File: config.mk
export PLATFORM = ihp-sg13g2
export DESIGN_NAME = seg_scan_ctrl
export DESIGN_NICKNAME = d
export VERILOG_FILES = /design/src/rtl/seg_scan_ctrl_pkg.sv /design/src/rtl/seg_scan_ctrl_slot_timer.sv /design/src/rtl/seg_scan_ctrl.sv
export SDC_FILE = /design/constraint.sdc
export NUM_CORES = 1
export LEC_CHECK = 0
export BUFFER_PORTS_ARGS = -buffer_cell sg13g2_buf_2
export CAP_MARGIN = 20
export CORE_ASPECT_RATIO = 0.6
export CORE_MARGIN = 20
export CORE_UTILIZATION = 50
export CTS_CLUSTER_DIAMETER = 60
export DETAILED_ROUTE_END_ITERATION = 7
export GPL_ROUTABILITY_DRIVEN = 0
export PLACE_DENSITY = 0.67
export SLEW_MARGIN = 10
export SYNTH_ARGS = -nofsm -noshare
export SYNTH_HDL_FRONTEND = slang
export SYNTH_HIERARCHICAL = 1
export SYNTH_SLANG_ARGS = --single-unit
File: constraint.sdc
create_clock -name clk -period 6.04 [get_ports clk]
set_input_delay 0.302 -clock clk [delete_from_list [all_inputs] [get_ports clk]]
set_output_delay 0.302 -clock clk [all_outputs]
set_load 0.005 [all_outputs]
File: src/rtl/seg_scan_ctrl_pkg.sv
// Shared definitions for the 7-segment scan controller:
// segment encodings, digit decode table and scan state encoding.
package seg_scan_ctrl_pkg;

    // Active-low segment bus: bit7 = a ... bit1 = g, bit0 = dp.
    localparam logic [7:0] SEG_BLANK = 8'hFF;
    localparam logic [6:0] SEG_OFF7  = 7'h7F;

    typedef enum logic [1:0] {
        ST_OFF,
        ST_GUARD,
        ST_DRIVE
    } scan_state_t;

    // Segments a..g for one digit value; 10-15 are blank.
    function automatic logic [6:0] seg_decode(input logic [3:0] v);
        logic [6:0] s;
        case (v)
            4'd0:    s = 7'b0000001;
            4'd1:    s = 7'b1001111;
            4'd2:    s = 7'b0010010;
            4'd3:    s = 7'b0000110;
            4'd4:    s = 7'b1001100;
            4'd5:    s = 7'b0100100;
            4'd6:    s = 7'b0100000;
            4'd7:    s = 7'b0001101;
            4'd8:    s = 7'b0000000;
            4'd9:    s = 7'b0000100;
            default: s = SEG_OFF7;
        endcase
        return s;
    endfunction

endpackage

File: src/rtl/seg_scan_ctrl_slot_timer.sv
// Slot timer: counts 0..SCAN_DIV-1 while run is high.
// Ports: clk, rst (sync, high), clr (sync clear), run,
//        guard_end (last guard clock), slot_end (last slot clock).
module seg_slot_timer #(
    parameter int SCAN_DIV  = 50000,
    parameter int GUARD_CYC = 500
) (
    input  logic clk,
    input  logic rst,
    input  logic clr,
    input  logic run,
    output logic guard_end,
    output logic slot_end
);

    localparam int CW = (SCAN_DIV > 1) ? $clog2(SCAN_DIV) : 1;

    logic [CW-1:0] cnt;

    assign guard_end = run && (cnt == CW'(GUARD_CYC - 1));
    assign slot_end  = run && (cnt == CW'(SCAN_DIV - 1));

    always_ff @(posedge clk) begin
        if (rst || clr) begin
            cnt <= '0;
        end else if (run) begin
            if (slot_end) begin
                cnt <= '0;
            end else begin
                cnt <= cnt + CW'(1);
            end
        end
    end

endmodule

File: src/rtl/seg_scan_ctrl.sv
// Multiplexed 7-segment scan controller with double-buffered digits.
// Ports: clk, rst (sync, high), disp_en, lz_en; write port wr_en/
//        wr_addr/wr_data/wr_dp/wr_ready; commit_req/commit_ack;
//        frame_done; seg_data and dig_sel (both active-low).
module seg_scan_ctrl
    import seg_scan_ctrl_pkg::*;
#(
    parameter int NUM_DIGITS = 4,
    parameter int SCAN_DIV   = 50000,
    parameter int GUARD_CYC  = 500,
    parameter int AW         = 2
) (
    input  logic                  clk,
    input  logic                  rst,
    input  logic                  disp_en,
    input  logic                  lz_en,
    input  logic                  wr_en,
    input  logic [AW-1:0]         wr_addr,
    input  logic [3:0]            wr_data,
    input  logic                  wr_dp,
    output logic                  wr_ready,
    input  logic                  commit_req,
    output logic                  commit_ack,
    output logic                  frame_done,
    output logic [7:0]            seg_data,
    output logic [NUM_DIGITS-1:0] dig_sel
);

    logic [3:0] shd_val [NUM_DIGITS];
    logic       shd_dp  [NUM_DIGITS];
    logic [3:0] act_val [NUM_DIGITS];
    logic       act_dp  [NUM_DIGITS];

    logic pending;
    scan_state_t state, state_n;
    logic [AW-1:0] idx, idx_n;
    logic guard_end, slot_end;
    logic wrap, copy;
    logic [NUM_DIGITS-1:0] blank;
    logic [7:0] seg_n;
    logic [NUM_DIGITS-1:0] sel_n;

    seg_slot_timer #(
        .SCAN_DIV  (SCAN_DIV),
        .GUARD_CYC (GUARD_CYC)
    ) u_timer (
        .clk       (clk),
        .rst       (rst),
        .clr       (!disp_en || state == ST_OFF),
        .run       (state != ST_OFF),
        .guard_end (guard_end),
        .slot_end  (slot_end)
    );

    assign wr_ready = !pending;

    // Frame boundary: last clock of the last digit's drive slot.
    assign wrap = !rst && disp_en && state == ST_DRIVE && slot_end
               && idx == AW'(NUM_DIGITS - 1);

    // A pending commit lands on a frame boundary, or at once when dark.
    assign copy = !rst && pending && (state == ST_OFF || wrap);

    assign frame_done = wrap;
    assign commit_ack = copy;

    always_ff @(posedge clk) begin
        if (rst) begin
            for (int i = 0; i < NUM_DIGITS; i++) begin
                shd_val[i] <= 4'hF;
                shd_dp[i]  <= 1'b0;
                act_val[i] <= 4'hF;
                act_dp[i]  <= 1'b0;
            end
            pending <= 1'b0;
        end else begin
            if (wr_en && wr_ready) begin
                shd_val[wr_addr] <= wr_data;
                shd_dp[wr_addr]  <= wr_dp;
            end
            if (copy) begin
                act_val <= shd_val;
                act_dp  <= shd_dp;
                pending <= 1'b0;
            end else if (commit_req) begin
                pending <= 1'b1;
            end
        end
    end

    // Leading zeros: scan from the top, blanking zeros until a
    // digit 1-9 is seen. Blank codes 10-15 do not stop the run.
    always_comb begin
        logic lead;
        lead  = 1'b1;
        blank = '0;
        for (int i = NUM_DIGITS - 1; i >= 0; i--) begin
            if (i > 0 && lz_en && lead && act_val[i] == 4'd0) begin
                blank[i] = 1'b1;
            end
            if (act_val[i] >= 4'd1 && act_val[i] <= 4'd9) begin
                lead = 1'b0;
            end
        end
    end

    always_ff @(posedge clk) begin
        if (rst) begin
            state    <= ST_OFF;
            idx      <= '0;
            seg_data <= SEG_BLANK;
            dig_sel  <= '1;
        end else begin
            state    <= state_n;
            idx      <= idx_n;
            seg_data <= seg_n;
            dig_sel  <= sel_n;
        end
    end

    always_comb begin
        state_n = state;
        idx_n   = idx;
        case (state)
            ST_OFF: begin
                state_n = ST_GUARD;
                idx_n   = '0;
            end
            ST_GUARD: begin
                if (guard_end) begin
                    state_n = ST_DRIVE;
                end
            end
            ST_DRIVE: begin
                if (slot_end) begin
                    state_n = ST_GUARD;
                    if (idx == AW'(NUM_DIGITS - 1)) begin
                        idx_n = '0;
                    end else begin
                        idx_n = idx + AW'(1);
                    end
                end
            end
            default: begin
                state_n = ST_OFF;
                idx_n   = '0;
            end
        endcase
        if (!disp_en) begin
            state_n = ST_OFF;
            idx_n   = '0;
        end
    end

    // Outputs are decoded from the next state so they register
    // on the same edge as the state itself.
    always_comb begin
        seg_n = SEG_BLANK;
        sel_n = '1;
        if (state_n == ST_DRIVE) begin
            sel_n = ~(NUM_DIGITS'(1) << idx_n);
            seg_n = {blank[idx_n] ? SEG_OFF7 : seg_decode(act_val[idx_n]),
                     ~act_dp[idx_n]};
        end
    end

endmodule

File: ihp-sg13g2_excerpts/config.mk
# Excerpt of ihp-sg13g2/config.mk
# A value set with ?= is a default, which the design's own settings replace.
export DONT_USE_CELLS += \
sg13g2_lgcp_1 \
sg13g2_sighold \
sg13g2_slgcp_1 \
sg13g2_dfrbp_2
export CORE_MARGIN ?= 17.5
export PLACE_DENSITY ?= 0.65
export MIN_ROUTING_LAYER    ?= Metal2
export MAX_ROUTING_LAYER    ?= Metal5
File: ihp-sg13g2_excerpts/tech.lef
# Excerpt of ihp-sg13g2/lef/sg13g2_tech.lef
LAYER Metal2
  TYPE ROUTING ;
  DIRECTION VERTICAL ;
  PITCH 0.48 ;
  WIDTH 0.20 ;
END Metal2
LAYER Metal3
  TYPE ROUTING ;
  DIRECTION HORIZONTAL ;
  PITCH 0.42 ;
  WIDTH 0.20 ;
END Metal3
LAYER Metal4
  TYPE ROUTING ;
  DIRECTION VERTICAL ;
  PITCH 0.48 ;
  WIDTH 0.20 ;
END Metal4
LAYER Metal5
  TYPE ROUTING ;
  DIRECTION HORIZONTAL ;
  PITCH 0.42 ;
  WIDTH 0.20 ;
END Metal5
# Excerpt of ihp-sg13g2/lef/sg13g2_stdcell.lef
SITE CoreSite
  CLASS CORE ;
  SIZE 0.48 BY 3.78 ;
END CoreSite
File: ihp-sg13g2_excerpts/setRC.tcl
# Excerpt of ihp-sg13g2/setRC.tcl
# Resistance in kohm and capacitance in pF, per um of wire. Final timing uses extracted values instead.
set_layer_rc -layer Metal2 -resistance 2.53519E-03 -capacitance 1.69121E-04
set_layer_rc -layer Metal3 -resistance 1.54329E-03 -capacitance 1.82832E-04
set_layer_rc -layer Metal4 -resistance 6.31424E-04 -capacitance 1.66454E-04
set_layer_rc -layer Metal5 -resistance 6.84051E-04 -capacitance 8.57431E-05
set_wire_rc -signal -resistance 2.07259E-03 -capacitance 1.73072E-04
set_wire_rc -clock -resistance 2.48603E-03 -capacitance 1.44812E-04
File: ihp-sg13g2_excerpts/cells.lib
/* Parts of the Liberty data used for synthesis and timing (excerpt, values as in the source). It
   holds, for a selection of cell families, the type with the most instances after synthesis of run
   1. It also covers part of the worst setup path after synthesis of run 1. Delay tables are given
   for some arcs of that path. Where several tables fit an arc's edges, the slowest sets its delay;
   tables that set no delay on this path are left out. The other tables are samples, cut to their
   first index points. Everything else is left out. */
/* ihp-sg13g2/lib/sg13g2_stdcell_typ_1p20V_25C.lib */
library (sg13g2_stdcell_typ_1p20V_25C) {
  delay_model : table_lookup;
  capacitive_load_unit (1,pf);
  leakage_power_unit : "1pW";
  time_unit : "1ns";
  voltage_unit : "1V";
  nom_temperature : 25;
  nom_voltage : 1.2;
  operating_conditions (sg13g2_stdcell_typ_1p20V_25C) {
    process : 1;
    temperature : 25;
    voltage : 1.2;
  }
  lu_table_template (TIMING_DELAY_7x7ds1) {
    variable_1 : input_net_transition;
    variable_2 : total_output_net_capacitance;
  }
  power_lut_template (passive_POWER_7x1ds1) {
    variable_1 : input_transition_time;
  }
  cell (sg13g2_a221oi_1) {
    area : 14.5152;
    pin (Y) {
      direction : "output";
      function : "!((A1*A2)+(B1*B2)+C1)";
      timing () {
        related_pin : "B1";
        timing_sense : negative_unate;
        timing_type : combinational;
        when : "(A1 * !A2 * B2 * !C1)";
        cell_rise (TIMING_DELAY_7x7ds1) {
          index_1 ("0.0186, 0.0966, 0.174, 0.3294, 0.6408, 1.263, 2.5074");
          index_2 ("0.001, 0.0234, 0.039, 0.0648, 0.108, 0.18, 0.3");
          values ( \
            "0.0954356, 0.296232, 0.433787, 0.660945, 1.04095, 1.67418, 2.72955", \
            "0.122105, 0.32595, 0.464102, 0.691878, 1.0722, 1.70558, 2.76193", \
            "0.141586, 0.351917, 0.490416, 0.718543, 1.0994, 1.73289, 2.78956", \
            "0.169938, 0.40228, 0.54362, 0.772564, 1.15366, 1.78748, 2.84372", \
            "0.207464, 0.48954, 0.64349, 0.881386, 1.26593, 1.90095, 2.95675", \
            "0.254606, 0.618826, 0.801697, 1.06937, 1.4767, 2.12261, 3.17955", \
            "0.323366, 0.80188, 1.03714, 1.36095, 1.83484, 2.5348, 3.6255" \
          );
        }
      }
    }
    pin (A1) {
      direction : "input";
      capacitance : 0.00296655;
      rise_capacitance : 0.00294125;
      fall_capacitance : 0.00299185;
    }
    pin (A2) {
      direction : "input";
      capacitance : 0.00300247;
      rise_capacitance : 0.00305076;
      fall_capacitance : 0.00295419;
    }
    pin (B1) {
      direction : "input";
      capacitance : 0.00292453;
      rise_capacitance : 0.00291621;
      fall_capacitance : 0.00293285;
    }
    pin (B2) {
      direction : "input";
      capacitance : 0.00302059;
      rise_capacitance : 0.00308525;
      fall_capacitance : 0.00295594;
    }
    pin (C1) {
      direction : "input";
      capacitance : 0.0028559;
      rise_capacitance : 0.00293337;
      fall_capacitance : 0.00277843;
    }
  }
  cell (sg13g2_buf_8) {
    area : 23.5872;
    pin (X) {
      direction : "output";
      function : "A";
      timing () {
        related_pin : "A";
        timing_sense : positive_unate;
        timing_type : combinational;
        cell_rise (TIMING_DELAY_7x7ds1) {
          index_1 ("0.0186, 0.0966, 0.174, 0.3294, 0.6408, 1.263, 2.5074");
          index_2 ("0.001, 0.1872, 0.312, 0.5184, 0.864, 1.44, 2.4");
          values ( \
            "0.0558704, 0.128711, 0.172578, 0.244419, 0.365035, 0.565099, 0.898737", \
            "0.0936785, 0.167695, 0.211413, 0.283443, 0.403843, 0.604508, 0.938082", \
            "0.118276, 0.194256, 0.23788, 0.309986, 0.430223, 0.630608, 0.964049", \
            "0.153844, 0.234287, 0.277558, 0.348997, 0.468887, 0.668695, 1.00243", \
            "0.202884, 0.292883, 0.335451, 0.406911, 0.526009, 0.725633, 1.05896", \
            "0.269509, 0.377137, 0.419155, 0.489546, 0.608051, 0.806617, 1.13888", \
            "0.359444, 0.487487, 0.536873, 0.606497, 0.725066, 0.923544, 1.25452" \
          );
        }
      }
    }
    pin (A) {
      direction : "input";
      capacitance : 0.00856578;
      rise_capacitance : 0.00870885;
      fall_capacitance : 0.00842272;
    }
  }
  cell (sg13g2_dfrbpq_1) {
    area : 48.9888;
    cell_leakage_power : 510.516;
    pin (Q) {
      direction : "output";
      function : "IQ";
    }
    pin (CLK) {
      direction : "input";
      capacitance : 0.00276968;
      rise_capacitance : 0.00296935;
      fall_capacitance : 0.00253673;
      internal_power () {
        rise_power (passive_POWER_7x1ds1) {
          index_1 ("0.0186, 0.0966");
          values ( \
            "0.0110468, 0.0106605" \
          );
        }
      }
    }
    pin (D) {
      direction : "input";
      capacitance : 0.00141962;
      rise_capacitance : 0.00140953;
      fall_capacitance : 0.00142972;
    }
    pin (RESET_B) {
      direction : "input";
      capacitance : 0.00508666;
      rise_capacitance : 0.00509659;
      fall_capacitance : 0.00507838;
    }
    ff (IQ,IQN) {
      clear : "RESET_B'";
      clocked_on : "CLK";
      next_state : "D";
    }
  }
  cell (sg13g2_mux2_1) {
    area : 18.144;
    cell_leakage_power : 246.339;
    pin (X) {
      direction : "output";
      function : "(!S*A0)+(S*A1)";
    }
    pin (A0) {
      direction : "input";
      capacitance : 0.00278055;
      rise_capacitance : 0.00282301;
      fall_capacitance : 0.00273808;
    }
    pin (A1) {
      direction : "input";
      capacitance : 0.00288461;
      rise_capacitance : 0.0029269;
      fall_capacitance : 0.00284232;
    }
    pin (S) {
      direction : "input";
      capacitance : 0.00505031;
      rise_capacitance : 0.00509659;
      fall_capacitance : 0.00500403;
    }
  }
  cell (sg13g2_nand2_1) {
    area : 7.2576;
    cell_leakage_power : 81.2456;
    pin (Y) {
      direction : "output";
      function : "!(A*B)";
    }
    pin (A) {
      direction : "input";
      capacitance : 0.00288593;
      rise_capacitance : 0.00292764;
      fall_capacitance : 0.00284422;
    }
    pin (B) {
      direction : "input";
      capacitance : 0.00297812;
      rise_capacitance : 0.00309603;
      fall_capacitance : 0.0028602;
    }
  }
  cell (sg13g2_nand2_2) {
    area : 10.8864;
    pin (Y) {
      direction : "output";
      function : "!(A*B)";
      timing () {
        related_pin : "B";
        timing_sense : negative_unate;
        timing_type : combinational;
        cell_fall (TIMING_DELAY_7x7ds1) {
          index_1 ("0.0186, 0.0966, 0.174, 0.3294, 0.6408, 1.263, 2.5074");
          index_2 ("0.001, 0.0468, 0.078, 0.1296, 0.216, 0.36, 0.6");
          values ( \
            "0.0335398, 0.133185, 0.199677, 0.309473, 0.493418, 0.799786, 1.31017", \
            "0.0573555, 0.170153, 0.237361, 0.347459, 0.53152, 0.838136, 1.34871", \
            "0.0707263, 0.201703, 0.271956, 0.383336, 0.567648, 0.874229, 1.38559", \
            "0.0874377, 0.253501, 0.332187, 0.450887, 0.638709, 0.946017, 1.45676", \
            "0.109149, 0.33448, 0.431088, 0.567201, 0.771483, 1.08904, 1.60204", \
            "0.141235, 0.454795, 0.580609, 0.752435, 0.993675, 1.34648, 1.8855", \
            "0.190172, 0.620193, 0.797667, 1.02807, 1.33693, 1.76615, 2.37824" \
          );
        }
      }
    }
    pin (A) {
      direction : "input";
      capacitance : 0.00559162;
      rise_capacitance : 0.00568422;
      fall_capacitance : 0.00549903;
    }
    pin (B) {
      direction : "input";
      capacitance : 0.00571313;
      rise_capacitance : 0.00595231;
      fall_capacitance : 0.00547395;
    }
  }
  cell (sg13g2_nor2_1) {
    area : 7.2576;
    cell_leakage_power : 82.9235;
    pin (Y) {
      direction : "output";
      function : "!(A+B)";
    }
    pin (A) {
      direction : "input";
      capacitance : 0.00304068;
      rise_capacitance : 0.00301218;
      fall_capacitance : 0.00306918;
    }
    pin (B) {
      direction : "input";
      capacitance : 0.00291906;
      rise_capacitance : 0.00299277;
      fall_capacitance : 0.00284534;
    }
  }
  cell (sg13g2_or2_1) {
    area : 9.072;
    cell_leakage_power : 114.895;
    pin (X) {
      direction : "output";
      function : "(A+B)";
    }
    pin (A) {
      direction : "input";
      capacitance : 0.00246875;
      rise_capacitance : 0.0024593;
      fall_capacitance : 0.00247819;
    }
    pin (B) {
      direction : "input";
      capacitance : 0.00229712;
      rise_capacitance : 0.00234896;
      fall_capacitance : 0.00224527;
    }
  }
}
Yosys cells after proc, flatten, opt, wreduce, memory -nomap -nowiden
Memory sizes are Yosys's and may differ from the RTL's. A register that Yosys moved wholly into a read port is not among the register bits.
Cells that the tools add are included.
Widths: inputs -> output; s select.
{ "totals": {"register_bits": 66, "romBits": 112, "output_inout_bits": 15, "mem_count": 1} }
{ "memory_table": {"columns": ["name", "words", "width", "read_ports", "rd_ports_with_merged_regs", "wr", "line", "text"], "rows": [
  ["(no name shown)", 16, 7, 1, 1, 0, "seg_scan_ctrl_pkg.sv:18", "case (v)"]
]} }
{ "classes": {"addsub": 2, "order_cmp": 8, "n_eq_ne": 6, "shifts": 1, "muxes": 28, "bitwise": 5, "n_reduce_logical": 31} }
{ "op_table": {"columns": ["cell", "n"], "rows": [
  ["$logic_and 1x1->1", 17],
  ["$add 16x1->16 const B", 1],
  ["$bwmux 16", 1],
  ["$eq 16x16->1 const B", 1],
  ["$eq 16x9->1 const B", 1],
  ["$mux 16", 1],
  ["$logic_not 4->1", 3],
  ["$mux 2", 6],
  ["$mux 4", 3],
  ["$mux 1", 9],
  ["$bmux 4 s2", 1],
  ["$demux 4 s2", 1],
  ["$ge 4x1->1 const B", 2],
  ["$le 4x4->1 const B", 2],
  ["$eq 2x2->1 const B", 3],
  ["$ge 3x3->1 const B", 2],
  ["$not 2->3", 2],
  ["$pmux 2 s3", 1],
  ["$bmux 1 s2", 2],
  ["$bwmux 4", 1],
  ["$not 4->4", 1],
  ["$pmux 2 s2", 1],
  ["$reduce_or 2->1", 2],
  ["$shl 1x2->4 const A", 1],
  ["11 further kinds", 16]
]} }

Logic depth before layout (Yosys ltp)
Gate-level depths: netlist of run 1.
{ "logic_depth": {"word_depth": 10, "mapped_depth": 13, "mapped_depth_nobuf": 11} }

Cells and area by module
The synthesis of run 1 kept the hierarchy.
{ "by_module_without_submodules": {"columns": ["module", "instances", "cells_per_inst", "area_per_inst_um2"], "rows": [
  ["seg_scan_ctrl", 1, 300, 5359.5],
  ["seg_slot_timer", 1, 100, 1629.3]
]} }

Worst setup path before layout of run 1
OpenSTA, ideal clock, no wires.
{ "synth_timing": {"kind": "register to register", "from": "register state[1]", "to": "register seg_data[3]", "setup_time_ns": 0.135, "arrival_time_ns": 2.041, "path_slack_ns": 3.864, "stages_incl_launch_ff": 13, "path_buffers": 2, "synth_period_minus_slack_ns": 2.176, "cell_sequence": "dfrbpq_1 > buf_8 > or2_1 > nand4_1 > nor4_1 > a21oi_1 > a21oi_2 > nand2_2 > a221oi_1 > and3_1 > buf_4 > a21o_1 > nand3_1"} }
{ "synth_between": {"elab_chain_len": 9, "elab_cells_between_ends": 22, "cone_classes": "eq/ne (3); mux (12); bitwise (2); reduce/logical (5)"} }
{ "synth_rtl": {"columns": ["element", "line", "text"], "rows": [
  ["from (decl)", "seg_scan_ctrl.sv:35", "scan_state_t state, state_n;"],
  ["from (signal assigned)", "seg_scan_ctrl.sv:114", "state <= state_n;"],
  ["$reduce_bool 2->1 *", "seg_scan_ctrl.sv:50", ".run (state != ST_OFF),"],
  ["$logic_and 1x1->1 *", "seg_scan_ctrl_slot_timer.sv:21", "assign slot_end = run && (cnt == CW'(SCAN_DIV - 1));"],
  ["via slot_end", "seg_scan_ctrl.sv:37", "logic guard_end, slot_end;"],
  ["$mux 2", "seg_scan_ctrl.sv:135", "if (slot_end) begin"],
  ["$pmux 2 s2", "seg_scan_ctrl.sv:124", "case (state)"],
  ["$mux 2", "seg_scan_ctrl.sv:149", "if (!disp_en) begin"],
  ["$not 2->3 (not written as such)", "seg_scan_ctrl.sv:162", "seg_n = {blank[idx_n] ? SEG_OFF7 : seg_decode(act_val[idx_n]),"],
  ["$bmux 4 s2", "seg_scan_ctrl.sv:162", null],
  ["$mux 4 (not written as such) (2 in series)", "seg_scan_ctrl.sv:162", null],
  ["to (decl)", "seg_scan_ctrl.sv:25", "output logic [7:0] seg_data,"]
]} }
The timed path passes the listed nets; every way through them passes the cells marked *. The select of a mux whose other input is x is not followed.
A chain may end at the register's enable or synchronous reset.

Worst setup path in the final report of run 1
{ "layout_timing": {"from": "register state[0]", "to": "output commit_ack"} }
{ "layout_between": {"elab_chain_len": 6, "elab_cells_between_ends": 9, "cone_classes": "eq/ne (1); reduce/logical (8)"} }
{ "layout_rtl": {"columns": ["element", "line", "text"], "rows": [
  ["$reduce_bool 2->1", "seg_scan_ctrl.sv:50", null],
  ["$logic_and 1x1->1", "seg_scan_ctrl_slot_timer.sv:21", null],
  ["via slot_end", "seg_scan_ctrl.sv:37", null],
  ["$logic_and 1x1->1", "seg_scan_ctrl.sv:58", "assign wrap = !rst && disp_en && state == ST_DRIVE && slot_end"],
  ["$logic_and 1x1->1", "seg_scan_ctrl.sv:59", "&& idx == AW'(NUM_DIGITS - 1);"],
  ["$logic_or 1x1->1", "seg_scan_ctrl.sv:62", "assign copy = !rst && pending && (state == ST_OFF || wrap);"],
  ["$logic_and 1x1->1", "seg_scan_ctrl.sv:62", null],
  ["to (decl)", "seg_scan_ctrl.sv:23", "output logic commit_ack,"]
]} }
The timed path passes the listed nets, and every way through them passes these cells.

The excerpt's cells in the synthesized netlist of run 1
{ "synth_cell_usage": {"columns": ["lib_cell", "n", "area_um2"], "rows": [
  ["dfrbpq_1", 73, 3576.2],
  ["or2_1", 39, 353.8],
  ["mux2_1", 33, 598.8],
  ["nand2_1", 32, 232.2],
  ["nor2_1", 28, 203.2],
  ["a221oi_1", 6, 87.1],
  ["buf_8", 3, 70.8],
  ["nand2_2", 2, 21.8],
  ["types not in the excerpt (25)", 184, 1845.0],
  ["all cells", 400, 6988.8]
]} }

Cell delays on the worst setup path before layout of run 1
OpenSTA, ideal clock, no wires.
{ "synth_launch": {"kind": "register to register", "launch_clock_arrival_ns": 0.0000} }
{ "synth_arcs": {"columns": ["lib_cell", "arc", "edge_in_out", "input_transition_ns", "fanout", "output_load_pF", "cell_delay_ns"], "rows": [
  ["dfrbpq_1", "CLK->Q", "rise->rise", 0.0000, 6, 0.0260, 0.2197],
  ["buf_8", "A->X", "rise->rise", 0.1136, 10, 0.0296, 0.1105],
  ["or2_1", "A->X", "rise->rise", 0.0324, 7, 0.0234, 0.1290],
  ["nand4_1", "A->Y", "rise->fall", 0.1034, 2, 0.0063, 0.1292],
  ["nor4_1", "B->Y", "fall->rise", 0.1162, 8, 0.0250, 0.4287],
  ["a21oi_1", "A2->Y", "rise->fall", 0.4688, 1, 0.0060, 0.1705],
  ["a21oi_2", "A2->Y", "fall->rise", 0.1099, 3, 0.0122, 0.1161],
  ["nand2_2", "B->Y", "rise->fall", 0.0835, 6, 0.0176, 0.0933],
  ["a221oi_1", "B1->Y", "fall->rise", 0.0840, 5, 0.0144, 0.2390],
  ["and3_1", "C->X", "rise->rise", 0.2466, 1, 0.0039, 0.1776],
  ["buf_4", "A->X", "rise->rise", 0.0390, 6, 0.0184, 0.0960],
  ["a21o_1", "B1->X", "rise->rise", 0.0364, 1, 0.0031, 0.0669],
  ["nand3_1", "C->Y", "rise->fall", 0.0314, 1, 0.0014, 0.0640]
]} }
{ "synth_capture": {"arrival_time_ns": 2.0405, "t_required_ns": 5.9047, "path_slack_ns": 3.8642} }

==> key figures, run 1 <==
STA
  • Minimum clock period: 2.69 ns
  • Max-fanout violation count: 1
  • Slew @ Worst Pin: 0.639 ns
  • Max-slew headroom: 74.5%
  • Pins Over Slew Limit: 0
  • RSZ-0062 raised after global routing: no
  • Crit share post-route: 44.5%
  • Setup_tns: 0 ns
  • Hold Slack: 0.205 ns
  • Max Clock Freq: 0.372 GHz
  • Final Setup Violations: 0
  • Worst Skew: 0.00503 ns
  • Final Hold Viols: 0

Logic synthesis
  • Synthesized instance count: 400
  • FF+latch count, synth: 73
  • Mux share of post-synthesis cell area: 9.14%
  • Leading area contributor after synthesis: dfrbpq_1
  • Sequential-to-total area share from yosys stat: 51.2%
  • Largest family of logic cells by synthesized area: simple AND/OR/NAND/NOR gates
  • Mapped Area: 6990 µm²
  • Synth cell types: 33
  • Simple-gate share of the synthesized area: 23.2%
  • Synth warnings: 4
  • Yosys top cell area share: 51.2%
  • XOR/XNOR Fraction of Synth Area: 3.32%
  • Compound-Gate Fraction of Synth Area: 8.59%
  • Ranking of synthesized cells by area: dfrbpq_1, mux2_1, or2_1
  • Avg Inst Size Synth: 17.5 µm²

Job
  • Max-capacitance violation count: 0

Placement
  • Post-DP HPWL: 9560 µm
  • Port Buf Inserts: 27
  • Placed insts: 498

Die
  • Core Area: 13200 µm²
  • Num ports: 28
  • Die area: 25300 µm²
  • Die Wd: 193 µm
  • # rows: 23
  • Tap Cells: 0
  • Starting Density: 52.8%
  • Die height: 132 µm

Outcome
  • Failing checks: fanout limit
  • Status: finished with violations

Route
  • Vias: 2998
  • Pre-antenna DRT Iters: 5
  • Initial DRC Count: 179
  • Antenna viol nets, final: 0
  • Routed WL: 12200 µm
  • Post-DR wirelength/cell: 23.5 µm
  • Detailed-route DRC error count: 0
  • Vias per cell: 5.74

Power and ir drop
  • Max VDD drop: 1.39 mV
  • P_leak: 351 nW
  • Power per cell area: 145 nW/µm²

Global routing
  • Total global-route track usage: 6.94%
  • Largest net degree at the start of global routing: 17
  • First-pass GRT wire length: 19800 µm
  • Grt total ovfl: 0
  • Vias in the first global route: 3231
  • Antenna violations before repair: 0

Clock network
  • Clock Path Buffers: 2
  • TritonCTS clock tree: built
  • Hold_buf cts: 0
  • Root Driver: buf_8
  • Worst-Skew Late Latency: 0.30 ns
  • CTS H-tree lvls: 4
  • Count of clock tree sinks: 73
  • CTS clk-pin slew, worst paths: 0.03 ns
  • # Post-CTS Setup Buffers: 0
  • Cts repair resizes: 0
  • Num CTS Buffers: 17

Worst setup path
  • Crit. End Element: output port
  • Crit Path Class: reg -> out
  • Crit path launch type: flop
  • Worst-path maximum fanout: 8
  • Critical Path RT: 5.74 ns
  • WP data arrival: 2.38 ns

Final layout
  • Commonest cells after routing, fill and taps aside: dfrbpq_1, tiehi, or2_1, mux2_1, nand2_1
  • N_diodes: 0
  • Share of cells above drive strength 1: 9.96%
  • Area delta synth->final: 21.0%
  • Nets: 530
  • Core Util, Final: 63.9%
  • Finished Layout Cells: 522

Worst hold path
  • Worst Hold Class: in -> reg
through the flow:
| step | total power, mW | worst slack, ns | area [µm²] |
|---|---|---|---|
| 6_report | 1.22 | 3.35 | 8460 |
| 5_1_grt | 1.25 | 3.08 | 8460 |
| 4_1_cts | 1.23 | 3.34 | 8460 |
| 3_5_place_dp | 0.665 | 3.43 | 7670 |
| 3_3_place_gp | 0.664 | 3.55 | 7670 |
| 2_1_floorplan | 0.655 | 3.86 | 7500 |
cell type report:
type | instances | area (µm²)
timing repair buffer | 47 | 390
inverter | 15 | 81.6
tie | 73 | 530
fill | 644 | 4770
sequential | 73 | 3580
clock buffer | 17 | 749
multi-input combinational | 290 | 3090
clock inverter | 7 | 38.1
critical path, stage by stage (launching register included):
cell,delay (ns)
dfrbpq_1,0.22
or2_1,0.19
nand4_1,0.18
nor4_1,0.57
nand2_1,0.28
o21ai_1,0.21
nand2_1,0.24
nor2_1,0.10
buf_2,0.10
synth_stat cells (all sizes together):
cell type and n:
dfrbpq 73, or2 39, mux2 35, nand2 34
nor2 28, a21oi 24, buf 20, inv 15
o21ai 15, nand4 14, nor3 13, nor4 13
xnor2 13, nor2b 10, nand2b 9, and2 8
nand3 8, a21o 7, a221oi 6, a22oi 6
and3 3, xor2 3, tiehi 2, nand3b 1
or3 1
per-layer routing:
layer	track usage [%]	wire, µm	vias to the layer above
Metal3	13.5	6600	74
Metal2	14.3	5300	1314
Metal4	0	338	0
Metal1	-	-	1610
Metal5	0	0	-
kinds of logic after synthesis:
family,Yosys count
XOR/XNOR,16
AND/OR/NAND/NOR,181
flip-flops,73
multiplexers,35
AO/OA/AOI/OAI,58
other,2
buffers and inverters,35
flip-flops by register name, summed over array words and instances (netlist names):
| signal | flops |
|---|---|
| act_dp | 4 |
| act_val | 16 |
| seg_data | 8 |
| pending | 1 |
| dig_sel | 4 |
| shd_dp | 4 |
| u_timer/cnt | 16 |
| shd_val | 16 |
| state | 2 |
| idx | 2 |
where the power goes:
part	switching, mW	internal (mW)
Combinational	0.0205	0.0153
Clock	0.163	0.399
Sequential	0.00314	0.621
Total	0.187	1.04
path summary, 6_finish.rpt:
kind                  start         end  slack, ns  depth (start not counted)
setup / recovery   state[0]  commit_ack       3.35                          8
hold / removal      disp_en      idx[0]       0.21                          3
setup reg to reg   state[0]  act_val[6]       3.37                         10
hold reg to reg   shd_dp[1]   act_dp[1]       0.30                          2
(Power assumes the default switching activity.)
==> run 2: changes to the inputs <==
--- a/config.mk
+++ b/config.mk
@@ -13,7 +13,7 @@
 export CTS_CLUSTER_DIAMETER = 60
 export DETAILED_ROUTE_END_ITERATION = 7
 export GPL_ROUTABILITY_DRIVEN = 0
-export PLACE_DENSITY = 0.67
+export PLACE_DENSITY = 0.7
 export SLEW_MARGIN = 10
 export SYNTH_ARGS = -nofsm -noshare
 export SYNTH_HDL_FRONTEND = slang
==> constraint.sdc (replaced) <==
create_clock -name clk -period 2.4 [get_ports clk]
set_input_delay 0.12 -clock clk [delete_from_list [all_inputs] [get_ports clk]]
set_output_delay 0.12 -clock clk [all_outputs]
set_load 0.005 [all_outputs]
==> run 2 against run 1 <==
- the flow still finishes with violations (fanout limit)
- via count rose by 2.8%
- first-iteration DRC count fell by 42%
- register-to-register slack got worse by 3.2 ns
- sequential share of layout area decreased by 0.32 points
- clock power rose to 2.5 times the previous value
- largest power group unchanged
==> key figures, run 2 (same netlist as run 1, synthesis figures left out) <==
Worst setup path
  • Crit path launch type: flop
  • Critical Path RT: 2.56 ns
  • WP data arrival: 2.38 ns
  • Crit path cell chain: nor2b_1, nand4_1, nor4_2, inv_1, a21oi_1, o21ai_1, a221oi_1, and3_1, a21o_1, nand3_1
  • Crit. End Element: flop
  • Crit Path Class: reg -> reg
  • Top delay family on crit path: simple AND/OR/NAND/NOR gates
  • Flop-to-flop setup slack: 0.18 ns
  • Critical path's slowest cell: a221oi_1
  • Critical Path Max Stage Delay: 0.36 ns
  • Worst-path maximum fanout: 7
  • CP bufs+invs: 1

STA
  • Pins Over Slew Limit: 0
  • Max Clock Freq: 0.451 GHz
  • Max-fanout violation count: 1
  • Slew @ Worst Pin: 0.384 ns
  • Setup_tns: 0 ns
  • Max-slew headroom: 84.7%
  • Crit share post-route: 92.4%
  • Worst Skew: 0.00915 ns
  • Final Setup Violations: 0
  • Final Hold Viols: 0
  • RSZ-0062 raised after global routing: no
  • Minimum clock period: 2.22 ns
  • Hold Slack: 0.0211 ns

Die
  • Num ports: 28
  • Tap Cells: 0
  • # rows: 23
  • Core Area: 13200 µm²
  • Die Wd: 193 µm
  • Die height: 132 µm
  • Starting Density: 52.8%
  • Die area: 25300 µm²

Route
  • Metal2 Wirelength: 5230 µm
  • Post-DR wirelength/cell: 23.1 µm
  • Antenna viol nets, final: 0
  • Vias: 3083
  • Metal3 Wirelength: 6620 µm
  • Routed WL: 12100 µm
  • Initial DRC Count: 103
  • Wire length on Metal4: 268 µm
  • Vias per cell: 5.86
  • Detailed-route DRC error count: 0
  • Uppermost routed layer: Metal5
  • Pre-antenna DRT Iters: 4

Global routing
  • Grt total ovfl: 0
  • Largest net degree at the start of global routing: 17
  • Vias in the first global route: 3218
  • Total global-route track usage: 6.74%
  • First-pass GRT wire length: 19600 µm
  • Antenna violations before repair: 0

Final layout
  • Finished Layout Cells: 526
  • Top flop regs: act_val: 16 flops, shd_val: 16 flops, u_timer/cnt: 16 flops
  • Layout fillers: 663
  • Area delta synth->final: 22.0%
  • N_diodes: 0
  • Share of cells above drive strength 1: 10.3%
  • Nets: 534
  • Commonest cells after routing, fill and taps aside: dfrbpq_1, tiehi, or2_1, mux2_1, nand2_1

Power and ir drop
  • Max VDD drop: 9.35 mV
  • Design Power: 3.08 mW
  • P_leak: 346 nW
  • Power per cell area: 361 nW/µm²

Clock network
  • # Post-CTS Setup Buffers: 0
  • CTS clk-pin slew, worst paths: 0.03 ns
  • Count of clock tree sinks: 73
  • Clock Path Buffers: 2
  • CTS H-tree lvls: 4
  • Num CTS Buffers: 17
  • Root Driver: buf_8
  • TritonCTS clock tree: built
  • Worst-Skew Late Latency: 0.29 ns

Placement
  • Port Buf Inserts: 27
  • Placed insts: 501
  • Post-DP HPWL: 9500 µm

Outcome
  • Status: finished with violations
  • Failing checks: fanout limit

Job
  • Max-capacitance violation count: 0

Worst hold path
  • Worst Hold Class: in -> reg
## run 2: cell types whose count changed in the layout (fill, tap and decap cells not counted)
| cell | change |
|---|---|
| nor4_2 | +1 |
| dlygate4sd3_1 | +1 |
| buf_8 | +1 |
| buf_1 | +2 |
| nor4_1 | -1 |
## run 2: where the power goes
part           internal (mW)  switching [mW]  total (mW)
Combinational         0.0416          0.0523      0.0940
Sequential              1.56         0.00719        1.57
Clock                   1.00           0.406        1.41
Total                   2.61           0.466        3.08
## run 2: worst reg2reg max path: cells and delay by family (launching register included)
family | cells | stage delay, ns
DFF | 1 | 0.25
and+or+nand+nor | 5 | 0.99
AOI/OAI and AO/OA | 4 | 0.73
buffers and inverters | 1 | 0.12
## run 2: per-layer routing
| layer | vias up | track usage, % |
|---|---|---|
| Metal5 | - | 0 |
| Metal4 | 4 | 0 |
| Metal3 | 91 | 13.5 |
| Metal2 | 1370 | 13.4 |
| Metal1 | 1618 | - |
## run 2: repair_timing
| action | in CTS | in global routing |
|---|---|---|
| hold buffers | 1 | 0 |
| setup endpoints to repair | 0 | 18 |
| endpoints found under the hold margin | 1 | 0 |
| resized for setup | 0 | 1 |
## run 2: path summary, 6_finish.rpt
| path | endpoint | startpoint | cells past startpoint |
|---|---|---|---|
| max | seg_data[3] | u_timer/cnt[9] | 10 |
| min | pending | commit_req | 3 |
| max reg2reg | seg_data[3] | u_timer/cnt[9] | 10 |
| min reg2reg | act_dp[2] | act_dp[2] | 2 |
## run 2: cell type report
cell class                      count  area [µm²]  share of cell area, %
Multi-Input combinational cell    290        3100                   36.4
Inverter                           15        81.6                  0.958
Tie cell                           73         530                   6.22
Clock buffer                       17         749                   8.79
Timing Repair Buffer               51         445                   5.21
Sequential cell                    73        3580                   42.0
Clock inverter                      7        38.1                  0.447
## run 2: metrics by stage
step	utilization, %	cell area [µm²]	worst slack [ns]
floorplan	-	7500	0.224
global placement	58.3	7710	0.191
detailed placement	58.3	7710	0.104
CTS	64.4	8510	0.0395
global route	64.4	8520	0.0240
finish	64.4	8520	0.182
==> run 3: changes to the inputs <==
--- a/config.mk
+++ b/config.mk
@@ -13,7 +13,7 @@
 export CTS_CLUSTER_DIAMETER = 60
 export DETAILED_ROUTE_END_ITERATION = 7
 export GPL_ROUTABILITY_DRIVEN = 0
-export PLACE_DENSITY = 0.7
+export PLACE_DENSITY_LB_ADDON = 0.05
 export SLEW_MARGIN = 10
 export SYNTH_ARGS = -nofsm -noshare
 export SYNTH_HDL_FRONTEND = slang
==> run 3 against run 2 <==
- the run still ends with fanout limit unresolved
- via count is 3.1% lower
- first-iteration DRC count is 4.9% higher
- flip-flop and latch count stayed put
- count of clock-buffer cells in the layout stayed put
- routed wire length is 1.6% lower
- cell count is 0.57% higher
- clock power hardly changed
- total power is 0.11% higher
- sequential share of layout area hardly changed
- utilization hardly changed
- largest cell class unchanged
- largest power group unchanged
- highest routed layer is now Metal4
==> key figures, run 3 (same netlist as run 1, synthesis figures left out) <==
Clock network
  • TritonCTS clock tree: built
  • Clock Path Buffers: 2
  • CTS clk-pin slew, worst paths: 0.03 ns
  • Root Driver: buf_8
  • CTS H-tree lvls: 4
  • Worst-Skew Late Latency: 0.30 ns
  • Num CTS Buffers: 17
  • Count of clock tree sinks: 73

Route
  • Vias per cell: 5.65
  • Vias: 2987
  • Pre-antenna DRT Iters: 4
  • Routed WL: 12000 µm
  • Detailed-route DRC error count: 0
  • Initial DRC Count: 108
  • Antenna viol nets, final: 0
  • Post-DR wirelength/cell: 22.6 µm

Die
  • Tap Cells: 0
  • Core Area: 13200 µm²
  • # rows: 23
  • Die area: 25300 µm²
  • Die height: 132 µm
  • Starting Density: 52.8%
  • Die Wd: 193 µm
  • Num ports: 28

Global routing
  • First-pass GRT wire length: 19300 µm
  • Total global-route track usage: 6.71%
  • Grt total ovfl: 0
  • Vias in the first global route: 3192
  • Antenna violations before repair: 0
  • Largest net degree at the start of global routing: 17

Final layout
  • Share of cells above drive strength 1: 10.4%
  • Area delta synth->final: 22.0%
  • Layout fillers: 656
  • Commonest cells after routing, fill and taps aside: dfrbpq_1, tiehi, or2_1, mux2_1, nand2_1
  • Nets: 537
  • Top flop regs: act_val: 16 flops, shd_val: 16 flops, u_timer/cnt: 16 flops
  • Core Util, Final: 64.5%
  • N_diodes: 0

STA
  • Max-slew headroom: 85.5%
  • RSZ-0062 raised after global routing: no
  • Slew @ Worst Pin: 0.364 ns
  • Pins Over Slew Limit: 0
  • Fin worst setup slack: 0.210 ns
  • Final Hold Viols: 0
  • Minimum clock period: 2.19 ns
  • Max Clock Freq: 0.457 GHz
  • Crit share post-route: 91.3%
  • Setup_tns: 0 ns
  • Worst Skew: 0.00935 ns
  • Final Setup Violations: 0
  • Max-fanout violation count: 1

Worst hold path
  • Hold worst-path end: pending
  • Hold Path Stages: 3
  • HP Start: commit_req
  • Worst Hold Class: in -> reg

Worst setup path
  • Register-to-Register Path Depth: 11
  • Flop-to-flop setup slack: 0.21 ns
  • Worst R2R End: seg_data[3]
  • Crit. End Element: flop
  • Crit Path Class: reg -> reg
  • Critical Path RT: 2.56 ns
  • WP data arrival: 2.35 ns
  • Worst-path maximum fanout: 8
  • Crit path launch type: flop
  • Worst r2r src: u_timer/cnt[9]

Job
  • Max-capacitance violation count: 0

Placement
  • DP Worst Slack: 0.239 ns
  • Post-DP HPWL: 9400 µm
  • Port Buf Inserts: 27

Power and ir drop
  • Max VDD drop: 7.68 mV
  • Switching share of power: 15.2%
  • Design Power: 3.08 mW
  • Clock power share: 45.9%
  • Power per cell area: 361 nW/µm²
  • Cell-internal power: 2.61 mW
  • Comb pwr share: 3.0%
  • P_leak: 345 nW
  • Sw power: 0.469 mW
  • Flop pwr share: 51.0%

Outcome
  • Failing checks: fanout limit
  • Status: finished with violations
[run 3: final cells by class]
type | count | area (µm²) | area share (%)
sequential | 73 | 3580 | 41.9
inverter | 15 | 81.6 | 0.957
timing repair buffer | 54 | 452 | 5.30
clock inverter | 7 | 38.1 | 0.447
multi-input combinational | 290 | 3100 | 36.4
clock buffer | 17 | 749 | 8.79
tie | 73 | 530 | 6.21
[run 3: repair_timing]
item | in CTS | in global routing
endpoints found under the setup margin | 0 | 2
resized for setup | 0 | 2
hold buffers | 1 | 0
setup buffers | 0 | 3
hold endpoints to repair | 1 | 0
[run 3: power groups by stage]
stage	Combinational, mW	Clock, mW	Sequential, mW
after CTS	0.0896	1.44	1.57
final	0.0931	1.41	1.57
after global routing	0.103	1.49	1.57
after floorplan	0.0675	0	1.58
after global placement	0.0876	0	1.58
after detailed placement	0.0881	0	1.58
[run 3: worst max path at each step]
stage                   start           to  slack [ns]  cells past startpoint
6_report       u_timer/cnt[9]  seg_data[3]        0.21                     11
2_1_floorplan        state[1]  seg_data[3]        0.22                     12
5_1_grt        u_timer/cnt[9]  seg_data[3]        0.01                     11
4_1_cts        u_timer/cnt[9]   commit_ack        0.12                     10
3_5_place_dp   u_timer/cnt[9]  seg_data[4]        0.24                     11
3_3_place_gp   u_timer/cnt[9]  seg_data[4]        0.32                     11
[run 3: critical path, cell delays in order (launching register included)]
cell and delay (ns):
dfrbpq_1 0.26, nor2b_1 0.14, nand4_1 0.16, nor4_1 0.16, buf_1 0.20, inv_1 0.10, a21oi_1 0.08, o21ai_1 0.16
a221oi_1 0.36, and3_1 0.27, a21o_1 0.10, nand3_1 0.07
[run 3: layer usage]
metal	wire length, µm	global-route usage (%)	vias up
Metal1	-	-	1616
Metal2	5080	13.2	1318
Metal3	6630	13.5	53
Metal4	250	0	0
Metal5	0	0	-
[run 3: metrics by stage]
| step | hold WS, ns | instances | instance area [µm²] |
|---|---|---|---|
| 6_report | 0.0162 | 529 | 8530 |
| 4_1_cts | 0.000983 | 526 | 8500 |
| 2_1_floorplan | 0.226 | 471 | 7500 |
| 5_1_grt | 0.00786 | 529 | 8530 |
| 3_5_place_dp | 0.289 | 501 | 7690 |
| 3_3_place_gp | 0.284 | 501 | 7690 |
